File: src/rtl/transpad_seq_cu_pkg.sv
// Shared definitions for the TransPad sequencing control unit.
package transpad_seq_cu_pkg;

    typedef enum logic [2:0] {
        S_RESET    = 3'd0,
        S_CONFIG   = 3'd1,
        S_INIT_OFS = 3'd2,
        S_LOAD_TX  = 3'd3,
        S_TRANSL   = 3'd4,
        S_UPD_OFS  = 3'd5,
        S_DONE     = 3'd6
    } state_t;

    // Idle states are the only ones that ignore hold and report busy=0.
    function automatic logic is_idle(input state_t s);
        return (s == S_RESET) || (s == S_CONFIG);
    endfunction

endpackage

File: src/rtl/transpad_bcnt.sv
// Bounded up-counter: counts on en, wraps to zero after reaching bound.
module transpad_bcnt #(
    parameter int W = 8
) (
    input  logic         clk,
    input  logic         rst,
    input  logic         clr,
    input  logic         en,
    input  logic [W-1:0] bound,
    output logic [W-1:0] count,
    output logic         last
);

    assign last = (count == bound);

    // Count register; clear has priority over counting.
    always_ff @(posedge clk or posedge rst) begin
        if (rst) begin
            count <= '0;
        end else if (clr) begin
            count <= '0;
        end else if (en) begin
            count <= last ? '0 : count + W'(1);
        end
    end

endmodule

File: src/rtl/transpad_seq_cu.sv
// TransPad control unit: config, offset init/update, interleaved TX-address
// loading and translation over an inner/outer loop with hold, abort,
// continuous mode and done/error reporting.
module transpad_seq_cu
    import transpad_seq_cu_pkg::*;
#(
    parameter int INTLV_W = 3,
    parameter int LOOP_W  = 16,
    parameter int OLOOP_W = 16
) (
    input  logic               clk,
    input  logic               rst,
    input  logic               start_req,
    output logic               start_ack,
    input  logic               stop_req,
    input  logic               hold,
    input  logic               cont_mode,
    input  logic [INTLV_W-1:0] cfg_intlv,
    input  logic [LOOP_W-1:0]  cfg_loop,
    input  logic [OLOOP_W-1:0] cfg_oloop,
    output logic               regs_clr,
    output logic               conf_dec_en,
    output logic               lst_addr_reg_we,
    output logic               ofs_addr_reg_we,
    output logic               ofs_addr_sel,
    output logic               tx_addr_dec_en,
    output logic               tx_addr_sel,
    output logic               act,
    output logic [INTLV_W-1:0] intlv_idx,
    output logic [LOOP_W-1:0]  loop_idx,
    output logic [OLOOP_W-1:0] oloop_idx,
    output logic               busy,
    output logic               done,
    output logic               aborted,
    output logic               cfg_err
);

    state_t             state;
    state_t             state_nxt;
    logic [INTLV_W-1:0] intlv_bnd;
    logic [LOOP_W-1:0]  loop_bnd;
    logic [OLOOP_W-1:0] oloop_bnd;
    logic               cfg_ok;
    logic               accept;
    logic               stop_now;
    logic               cnt_clr;
    logic               intlv_en;
    logic               loop_en;
    logic               oloop_en;
    logic               intlv_last;
    logic               loop_last;
    logic               oloop_last;

    assign cfg_ok   = (cfg_loop != '0) && (cfg_oloop != '0);
    assign accept   = (state == S_CONFIG) && start_req && cfg_ok;
    assign stop_now = (state == S_TRANSL) && !hold && stop_req;

    // Counters are cleared while idle and on the (non-held) exit from S_DONE.
    assign cnt_clr  = is_idle(state) || ((state == S_DONE) && !hold);
    assign intlv_en = (state == S_LOAD_TX) && !hold;
    assign loop_en  = (state == S_TRANSL) && !hold && !stop_req;
    assign oloop_en = loop_en && loop_last;

    transpad_bcnt #(.W(INTLV_W)) u_intlv_cnt (
        .clk   (clk),
        .rst   (rst),
        .clr   (cnt_clr),
        .en    (intlv_en),
        .bound (intlv_bnd),
        .count (intlv_idx),
        .last  (intlv_last)
    );

    transpad_bcnt #(.W(LOOP_W)) u_loop_cnt (
        .clk   (clk),
        .rst   (rst),
        .clr   (cnt_clr),
        .en    (loop_en),
        .bound (loop_bnd),
        .count (loop_idx),
        .last  (loop_last)
    );

    transpad_bcnt #(.W(OLOOP_W)) u_oloop_cnt (
        .clk   (clk),
        .rst   (rst),
        .clr   (cnt_clr),
        .en    (oloop_en),
        .bound (oloop_bnd),
        .count (oloop_idx),
        .last  (oloop_last)
    );

    // State register.
    always_ff @(posedge clk or posedge rst) begin
        if (rst) begin
            state <= S_RESET;
        end else begin
            state <= state_nxt;
        end
    end

    // Bound latch on accepted start; loop bounds kept as count-minus-one.
    always_ff @(posedge clk or posedge rst) begin
        if (rst) begin
            intlv_bnd <= '0;
            loop_bnd  <= '0;
            oloop_bnd <= '0;
        end else if (accept) begin
            intlv_bnd <= cfg_intlv;
            loop_bnd  <= cfg_loop - LOOP_W'(1);
            oloop_bnd <= cfg_oloop - OLOOP_W'(1);
        end
    end

    // Abort flag: set by an honoured stop, held until the next accepted start.
    always_ff @(posedge clk or posedge rst) begin
        if (rst) begin
            aborted <= 1'b0;
        end else if (accept) begin
            aborted <= 1'b0;
        end else if (stop_now) begin
            aborted <= 1'b1;
        end
    end

    // Next-state and output decode; hold freezes non-idle states.
    always_comb begin
        state_nxt       = state;
        regs_clr        = 1'b0;
        conf_dec_en     = 1'b0;
        lst_addr_reg_we = 1'b0;
        ofs_addr_reg_we = 1'b0;
        ofs_addr_sel    = 1'b0;
        tx_addr_dec_en  = 1'b0;
        tx_addr_sel     = 1'b0;
        act             = 1'b0;
        done            = 1'b0;
        busy            = !is_idle(state);
        start_ack       = accept;
        cfg_err         = (state == S_CONFIG) && start_req && !cfg_ok;
        case (state)
            S_RESET: begin
                regs_clr  = 1'b1;
                state_nxt = S_CONFIG;
            end
            S_CONFIG: begin
                conf_dec_en     = 1'b1;
                lst_addr_reg_we = 1'b1;
                if (accept) begin
                    state_nxt = S_INIT_OFS;
                end
            end
            S_INIT_OFS: begin
                if (!hold) begin
                    ofs_addr_reg_we = 1'b1;
                    state_nxt       = S_LOAD_TX;
                end
            end
            S_LOAD_TX: begin
                if (!hold) begin
                    tx_addr_dec_en = 1'b1;
                    if (intlv_last) begin
                        state_nxt = S_TRANSL;
                    end
                end
            end
            S_TRANSL: begin
                tx_addr_sel = 1'b1;
                if (!hold) begin
                    act = 1'b1;
                    if (stop_req) begin
                        state_nxt = S_DONE;
                    end else if (loop_last) begin
                        state_nxt = oloop_last ? S_DONE : S_UPD_OFS;
                    end
                end
            end
            S_UPD_OFS: begin
                ofs_addr_sel = 1'b1;
                if (!hold) begin
                    ofs_addr_reg_we = 1'b1;
                    state_nxt       = S_LOAD_TX;
                end
            end
            S_DONE: begin
                if (!hold) begin
                    done      = 1'b1;
                    state_nxt = (cont_mode && !aborted) ? S_INIT_OFS : S_CONFIG;
                end
            end
            default: begin
                state_nxt = S_RESET;
            end
        endcase
    end

endmodule

File: config.mk
export PLATFORM = ihp-sg13g2
export DESIGN_NAME = transpad_seq_cu
export DESIGN_NICKNAME = d
export VERILOG_FILES = /design/src/rtl/transpad_seq_cu_pkg.sv /design/src/rtl/transpad_bcnt.sv /design/src/rtl/transpad_seq_cu.sv
export SDC_FILE = /design/constraint.sdc
export NUM_CORES = 1
export LEC_CHECK = 0
export BUFFER_PORTS_ARGS = -buffer_cell sg13g2_buf_2
export CAP_MARGIN = 10
export CORE_MARGIN = 20
export CORE_UTILIZATION = 25
export DETAILED_ROUTE_END_ITERATION = 16
export PLACE_DENSITY = 0.49
export SLEW_MARGIN = 20
export SYNTH_ARGS = -nofsm -noshare
export SYNTH_HDL_FRONTEND = slang
export SYNTH_SLANG_ARGS = --single-unit
export TNS_END_PERCENT = 1
File: constraint.sdc
create_clock -name clk -period 3.1 [get_ports clk]
set_input_delay 0.31 -clock clk [delete_from_list [all_inputs] [get_ports clk]]
set_output_delay 0.31 -clock clk [all_outputs]
set_load 0.01 [all_outputs]
==> out/qor.yml, run 1 <==
drt-total-wl_um: 18100
die-area_um2: 48400
status: "finished, violations left"
irDropWorstVdd_mv: 5.58
grt_max_degree: 17
criticalPathCategory: "reg -> reg"
hold_ws_ps: 201
grt_usage_pct: 5.11
top_layer: "Metal4"
cts.sinks: 74
num_tap_cells: 0
setup_tns_ps: 0
fmax_mhz: 502
cp-end-kind: "flop"
root_buffer: "buf_8"
tritoncts: "built"
dp_hpwl_um: 14700
p_leak_nw: 1400
setup_violations: 0
syn-num-nets: 542
startpoint_type: "flop"
grt_pass1_wl_um: 27600
start_util_pct: 26.0
cp_max_fo: 8
ys_seq_elements: 74
htree_levels: 4
port_buffers: 88
wl_metal3_um: 8130
synth_area_leaders: "dfrbpq_1 (45%), xnor2_1 (7.2%), xor2_1 (6.1%)"
cap_violations: 0
ant_nets: 0
rsz0062_at_grt: "false"
hp-class: "in -> reg"
ys_types: 33
clock_path_buffers: 2
grt_pass1_vias: 4083
first_pass_iters: 4
avgSynthCellArea_um2: 16.2
syn2layout_area_growth_pct: 17.2
io_pins: 89
globalRouteOverflowTotal: 0
final_util_pct: 30.4
synth_area_leader_cell: "dfrbpq_1"
cts_resized: 0
via_per_inst: 6.21
wl_metal2_um: 9620
metal4_length_um: 345
crit_arrival_ps: 2170
avgRoutedWirePerCell_um: 29.6
final_max_slew_viol_count: 0
chipHeight_um: 220
numCtsBuffers: 17
post-cts-setup-buffers: 0
worstMarginPinSlew_ps: 531
hold_viol: 0
drc: 0
gp_congestion: 0.508
die_w_um: 220
drive_above_1_share_pct: 18.7
cts.clk_slew.worst_paths_ps: 30
power.total_w: 0.00363
p_per_area_nw_per_um2: 383
min_period_over_period_pct: 64.3
clk_latency_ps: 300
violations: "fanout limit"
drv_fanout: 1
row_count: 46
synth_top_area_share_pct: 44.7
antenna_found_initial: 0
min_period_ps: 1990
antenna_cells: 0
first_iter_violations: 176
vias: 3797
netlist_instances: 501
yosysSeqAreaShare_pct: 44.7
synth_warnings: 1
slew_headroom_pct: 78.8
cts_hold_buf: 0
nets: 648
clock-skew-final_ps: 8.24
synth_area_um2: 8100
worstPathRequired_ps: 3270
coreArea_um2: 31200
==> cell usage in the layout, fill, tap and decap left out, types with 3 or more instances in the layout <==
cell / instances
or3_1: 7
nor2b_1: 10
nand2_1: 21
buf_1: 34
a221oi_1: 3
buf_2: 89
mux2_1: 6
dfrbpq_1: 74
nor2_2: 4
nand2b_1: 13
xnor2_1: 40
nand3b_1: 5
a21oi_1: 51
nand4_1: 14
buf_16: 16
nor4_2: 3
nor4_1: 13
nand3_1: 18
or4_1: 3
nor3_1: 11
and2_1: 11
nor2_1: 66
and4_1: 6
o21ai_1: 33
inv_1: 16
a21o_1: 3
xor2_1: 34
==> cell type report <==
type                            count  area (um^2)
Clock buffer                       17          749
Clock inverter                      6         32.7
Fill cell                        2111        21700
Inverter                           10         54.4
Multi-Input combinational cell    381         3980
Sequential cell                    74         3630
Timing Repair Buffer              123         1050
==> synth_stat cells <==
cell and instances:
nand3_1 18, nor4_2 3, buf_2 13, nand4_1 14
buf_4 7, and3_1 2, nor3_1 11, a221oi_1 3
nand2b_1 13, nor2_1 66, and2_1 11, a21o_1 3
o21ai_1 33, inv_1 10, nand3b_1 5, mux2_1 6
buf_1 11, nor2b_1 10, buf_8 4, a22oi_1 2
or4_1 3, nand2_2 1, nor4_1 13, dfrbpq_1 74
nand2_1 21, a21oi_1 51, buf_16 1, xnor2_1 40
nor2_2 4, and4_1 6, or2_1 1, xor2_1 34
or3_1 7
==> registers in the layout (all words and copies together), names as in the netlist <==
name	count
aborted	1
intlv_bnd	3
loop_bnd	16
oloop_bnd	16
state	3
u_intlv_cnt.count	3
u_loop_cnt.count	16
u_oloop_cnt.count	16
==> path summary, 6_finish.rpt <==
check | start | endpoint | slack, ps | cells past startpoint
worst min-delay path | cfg_oloop[0] | oloop_bnd[0]$_DFFE_PP0P_ | 200 | 2
worst max register to register | u_loop_cnt.count[14]$_DFFE_PP0P_ | u_loop_cnt.count[14]$_DFFE_PP0P_ | 1110 | 7
worst min register to register | aborted$_DFFE_PP0P_ | aborted$_DFFE_PP0P_ | 300 | 2
worst max-delay path | u_loop_cnt.count[14]$_DFFE_PP0P_ | u_loop_cnt.count[14]$_DFFE_PP0P_ | 1110 | 7
min in group asynchronous | rst | loop_bnd[6]$_DFFE_PP0P_ | 470 | 3
max in group asynchronous | rst | u_oloop_cnt.count[4]$_DFFE_PP0P_ | 2070 | 5
==> kinds of logic after synthesis <==
family	share of synthesized area, %
buffers and inverters	6.09
AO/OA/AOI/OAI	10.7
AND/OR/NAND/NOR	23.9
flip-flops	44.7
multiplexers	1.34
XOR/XNOR	13.3
==> per-stage QoR <==
stage	area, um^2	setup slack, ps	instances
final	9500	1110	611
after global routing	9500	834	611
after CTS	9500	1040	611
after detailed placement	8720	1000	588
after global placement	8720	1020	588
after floorplan	8100	1290	501
==> power by group <==
group	total [W]	switching, W	internal [W]
Combinational	0.000774	0.000446	0.000328
Sequential	0.00176	0.000126	0.00164
Clock	0.00110	0.000320	0.000777
==> worst max-delay path, stage by stage, from the launching register on <==
cell	delay [ps]
dfrbpq_1	210
xor2_1	140
nor4_1	250
nand4_1	390
o21ai_1	360
buf_1	230
buf_1	210
nor2_1	80
==> routing by layer <==
| metal | track usage, % | up-vias |
|---|---|---|
| Metal5 | 0 | - |
| Metal4 | 0.101 | 0 |
| Metal3 | 8.21 | 45 |
| Metal2 | 12.6 | 1766 |
| Metal1 | - | 1986 |
(Power assumes the default switching activity.)
==> run 2, diff against run 1 <==
==> constraint.sdc (replaced) <==
create_clock -name clk -period 2.1 [get_ports clk]
set_input_delay 0.21 -clock clk [delete_from_list [all_inputs] [get_ports clk]]
set_output_delay 0.21 -clock clk [all_outputs]
set_load 0.01 [all_outputs]
==> run 2 against run 1 <==
Net effect: the flow still finishes with violations (fanout limit); via count rose by 0.50%; clock power rose by 48%; first-iteration DRC count fell by 20%; highest routed layer unchanged.
==> out/qor.yml, run 2 (same netlist as run 1, synthesis figures left out) <==
status: "finished, violations left"
violations: "fanout limit"
hp-class: "in -> reg"
switching_power_w: 0.00133
startpoint_type: "flop"
gp_congestion: 0.508
worstPathRequired_ps: 2270
first_iter_violations: 140
htree_levels: 4
p_per_area_nw_per_um2: 565
worstMarginPinSlew_ps: 345
comb_power_share_pct: 21.2
syn2layout_area_growth_pct: 17.8
num_tap_cells: 0
power.share.sequential_pct: 48.5
cts_hold_buf: 0
via_per_inst: 6.18
tritoncts: "built"
cts.clk_slew.worst_paths_ps: 30
clock-skew-final_ps: 12.4
slowest_delay_ps: 270
port_buffers: 88
fmax_mhz: 595
start_util_pct: 26.0
antenna_found_initial: 0
avgRoutedWirePerCell_um: 29.6
final_common_cell: "buf_2"
ant_nets: 0
slew_headroom_pct: 86.3
worst_slack_ps: 418
wl_metal3_um: 8010
vias: 3816
setup_violations: 0
clk_latency_ps: 300
final_max_slew_viol_count: 0
grt_usage_pct: 5.15
pre_cts_slack_ps: 341
drive_above_1_share_pct: 18.6
drt-total-wl_um: 18300
fin_area_um2: 9540
cp-end-kind: "flop"
coreArea_um2: 31200
irDropWorstVdd_mv: 4.61
cts.sinks: 74
cp_cell_sequence: "xor2_1 -> nor4_1 -> and4_1 -> a21oi_1 -> buf_1 -> or3_1 -> a21oi_1"
setup_tns_ps: 0
die_w_um: 220
rsz0062_at_grt: "false"
cap_violations: 0
drc: 0
min_period_ps: 1680
min_period_over_period_pct: 80.1
switching_share_pct: 24.8
wl_metal2_um: 10000
grt_pass1_vias: 4017
nets: 654
antenna_cells: 0
dp_hpwl_um: 14900
die-area_um2: 48400
cts_resized: 0
row_count: 46
internal_power_w: 0.00405
mostFrequentLayoutCells: "buf_2 (90), dfrbpq_1 (74), nor2_1 (66)"
cp_max_fo: 8
post-cts-setup-buffers: 0
dpl-instance-area_um2: 8760
pwr-share-clk_pct: 30.3
crit_top_cell: "a21oi_1"
fillCellCount: 2100
drv_fanout: 1
criticalPathCategory: "reg -> reg"
grt_pass1_wl_um: 28000
numCtsBuffers: 17
root_buffer: "buf_8"
globalRouteOverflowTotal: 0
chipHeight_um: 220
first_pass_iters: 4
crit_arrival_ps: 1850
grt_max_degree: 17
io_pins: 89
clock_path_buffers: 2
hold_viol: 0
p_leak_nw: 1400
metal4_length_um: 272
crit_slowest_cell: "and4_1"
==> run 2: cell types whose count changed in the layout (fill, tap and decap cells not counted), sizes merged <==
cell  delta
buf      +6
==> run 2: power groups by stage <==
stage	clock, W	combinational (W)	sequential, W
floorplan	0	0.000955	0.00255
global placement	0	0.00114	0.00263
detailed placement	0	0.00115	0.00264
CTS	0.00167	0.00115	0.00263
global route	0.00172	0.00130	0.00265
finish	0.00163	0.00114	0.00262
==> run 2: final cells by class <==
cell class / count / area, um^2 / area share (%)
Multi-Input combinational cell: 381 / 3980 / 41.7
Clock buffer: 17 / 749 / 7.85
Sequential cell: 74 / 3630 / 38.0
Timing Repair Buffer: 129 / 1100 / 11.5
Inverter: 10 / 54.4 / 0.570
Clock inverter: 6 / 32.7 / 0.342
==> run 2: per-stage QoR <==
stage	util, %	std cells	hold slack [ps]	power [W]
final	30.6	617	99.6	0.00539
after CTS	30.6	617	74.3	0.00545
after global routing	30.6	617	61.0	0.00567
after floorplan	-	501	274	0.00351
after detailed placement	28.1	594	299	0.00379
after global placement	28.1	594	284	0.00377
==> run 2: routing by layer <==
| metal | up-vias | GRT usage (%) | part of all wire, % |
|---|---|---|---|
| Metal5 | - | 0 | 0 |
| Metal1 | 2004 | - | - |
| Metal4 | 0 | 0 | 1.5 |
| Metal2 | 1771 | 13.1 | 55 |
| Metal3 | 41 | 8.10 | 44 |
==> run 2: critical path, delay by kind of cell (launching register included) <==
family | cells | cell delay (ps)
flip-flops | 1 | 240
XOR/XNOR | 1 | 130
AND/OR/NAND/NOR | 3 | 690
AO/OA/AOI/OAI | 2 | 280
buffers and inverters | 1 | 200
==> run 2: worst paths after layout <==
| kind | startpoint | endpoint | slack [ps] | depth (start not counted) |
|---|---|---|---|---|
| setup reg to reg | u_loop_cnt.count[8]$_DFFE_PP0P_ | u_oloop_cnt.count[2]$_DFFE_PP0P_ | 420 | 7 |
| hold / removal | cfg_intlv[1] | intlv_bnd[1]$_DFFE_PP0P_ | 100 | 2 |
| setup / recovery | u_loop_cnt.count[8]$_DFFE_PP0P_ | u_oloop_cnt.count[2]$_DFFE_PP0P_ | 420 | 7 |
| hold reg to reg | aborted$_DFFE_PP0P_ | aborted$_DFFE_PP0P_ | 310 | 2 |
| min in group asynchronous | rst | loop_bnd[13]$_DFFE_PP0P_ | 160 | 2 |
| max in group asynchronous | rst | u_oloop_cnt.count[10]$_DFFE_PP0P_ | 1260 | 5 |
==> run 3, diff against run 2 <==
==> constraint.sdc (replaced) <==
create_clock -name clk -period 1.7 [get_ports clk]
set_input_delay 0.17 -clock clk [delete_from_list [all_inputs] [get_ports clk]]
set_output_delay 0.17 -clock clk [all_outputs]
set_load 0.01 [all_outputs]
==> run 3 against run 2 <==
Net effect: the flow still finishes with violations (fanout limit); wire length grew 3.9%; sequential cell count is the same; fmax grew 7.8%; sequential power grew 24%; worst setup slack lost 280 ps; final cell count grew 3.1%; register-to-register slack lost 280 ps.
==> out/qor.yml, run 3 (same netlist as run 1, synthesis figures left out) <==
clk_latency_ps: 300
cts.sinks: 74
rsz0062_at_grt: "false"
coreArea_um2: 31200
row_count: 46
grt_pass1_vias: 4222
final_common_cell: "buf_2"
crit_top_cell: "nor2_1"
antenna_cells: 0
grt_max_degree: 17
chipHeight_um: 220
drt-total-wl_um: 19000
cts.clk_slew.worst_paths_ps: 30
hp-class: "in -> reg"
die-area_um2: 48400
io_pins: 89
cp_cell_sequence: "xor2_1 -> nor4_1 -> nand4_1 -> buf_1 -> nor2_1 -> a21o_1 -> buf_2 -> nor2_1"
violations: "fanout limit"
wl_metal3_um: 8370
grt_pass1_wl_um: 29000
drive_above_1_share_pct: 19.8
vias: 3913
cap_violations: 0
slew_headroom_pct: 86.4
avgRoutedWirePerCell_um: 29.9
startpoint_type: "flop"
via_per_inst: 6.15
setup_tns_ps: 0
first_iter_violations: 165
cp-end-kind: "flop"
setup_violations: 0
status: "finished, violations left"
metal4_length_um: 271
worstMarginPinSlew_ps: 341
p_per_area_nw_per_um2: 693
drv_fanout: 1
grt_usage_pct: 5.34
criticalPathCategory: "reg -> reg"
globalRouteOverflowTotal: 0
wl_metal2_um: 10400
tritoncts: "built"
crit_slowest_cell: "nor4_1"
root_buffer: "buf_8"
nets: 673
slowest_delay_ps: 260
num_tap_cells: 0
final_util_pct: 31.2
cts_hold_buf: 0
syn2layout_area_growth_pct: 20.2
hold_viol: 0
worstPathRequired_ps: 1880
numCtsBuffers: 17
htree_levels: 4
ant_nets: 0
min_period_over_period_pct: 91.8
top_layer: "Metal4"
drc: 0
p_leak_nw: 1390
irDropWorstVdd_mv: 6.01
dp_hpwl_um: 15500
cp_max_fo: 7
port_buffers: 88
gp_congestion: 0.510
min_period_ps: 1560
start_util_pct: 26.0
clock-skew-final_ps: 6.80
antenna_found_initial: 0
first_pass_iters: 4
final_max_slew_viol_count: 0
die_w_um: 220
crit_arrival_ps: 1740
fmax_mhz: 641
mostFrequentLayoutCells: "buf_2 (95), dfrbpq_1 (74), nor2_1 (66)"
clock_path_buffers: 2
[run 3: changes by cell type in the layout (fill, tap and decap cells not counted), sizes merged]
| cell | previous run | this run |
|---|---|---|
| buf | 146 | 165 |
[run 3: path summary, 6_finish.rpt]
kind / startpoint / endpoint / slack, ps / depth (start not counted)
setup / recovery: u_loop_cnt.count[15]$_DFFE_PP0P_ / u_oloop_cnt.count[0]$_DFFE_PP0P_ / 140 / 8
hold / removal: cfg_intlv[2] / intlv_bnd[2]$_DFFE_PP0P_ / 60 / 2
setup reg to reg: u_loop_cnt.count[15]$_DFFE_PP0P_ / u_oloop_cnt.count[0]$_DFFE_PP0P_ / 140 / 8
hold reg to reg: oloop_bnd[15]$_DFFE_PP0P_ / oloop_bnd[15]$_DFFE_PP0P_ / 300 / 2
max in group asynchronous: rst / u_oloop_cnt.count[4]$_DFFE_PP0P_ / 1000 / 4
min in group asynchronous: rst / oloop_bnd[15]$_DFFE_PP0P_ / 210 / 2
[run 3: critical path, delay by kind of cell (launching register included)]
kind            cells  cell delay [ps]
flops               1              210
compound gates      1              200
simple gates        4              590
buf+inv             2              310
xor+xnor            1              130
[run 3: area by class of cell]
class                      instances  area [um^2]
clock buffer                      17          749
multi-input combinational        381         3990
timing repair buffer             148         1280
inverter                          10         54.4
clock inverter                     6         32.7
sequential                        74         3630
fill                            2087        21500
[run 3: per-layer routing]
layer   track usage [%]  vias to the layer above
Metal4                0                        0
Metal5                0                        -
Metal1                -                     2044
Metal3             8.37                       48
Metal2             13.6                     1821
[run 3: where the power goes]
group	total, W	switching (W)	internal (W)
clock	0.00202	0.000603	0.00142
sequential	0.00324	0.000253	0.00299
combinational	0.00149	0.000819	0.000667
total	0.00675	0.00168	0.00507
[run 3: what timing repair did]
action / 4_1_cts / 5_1_grt
cloned: 0 / 0
setup endpoints to repair: 1 / 26
gates resized for setup: 0 / 2
pin swaps: 1 / 0
setup buffers: 1 / 0
[run 3: metrics by stage]
step	hold slack [ps]	cells	instance area (um^2)	total power, W	setup WS, ps
6_report	62.0	636	9740	0.00675	140
5_1_grt	42.6	636	9740	0.00708	7.13
4_1_cts	35.3	636	9730	0.00679	71.1
3_5_place_dp	300	612	8930	0.00474	89.3
3_3_place_gp	303	612	8930	0.00471	127
2_1_floorplan	242	501	8100	0.00433	34.3
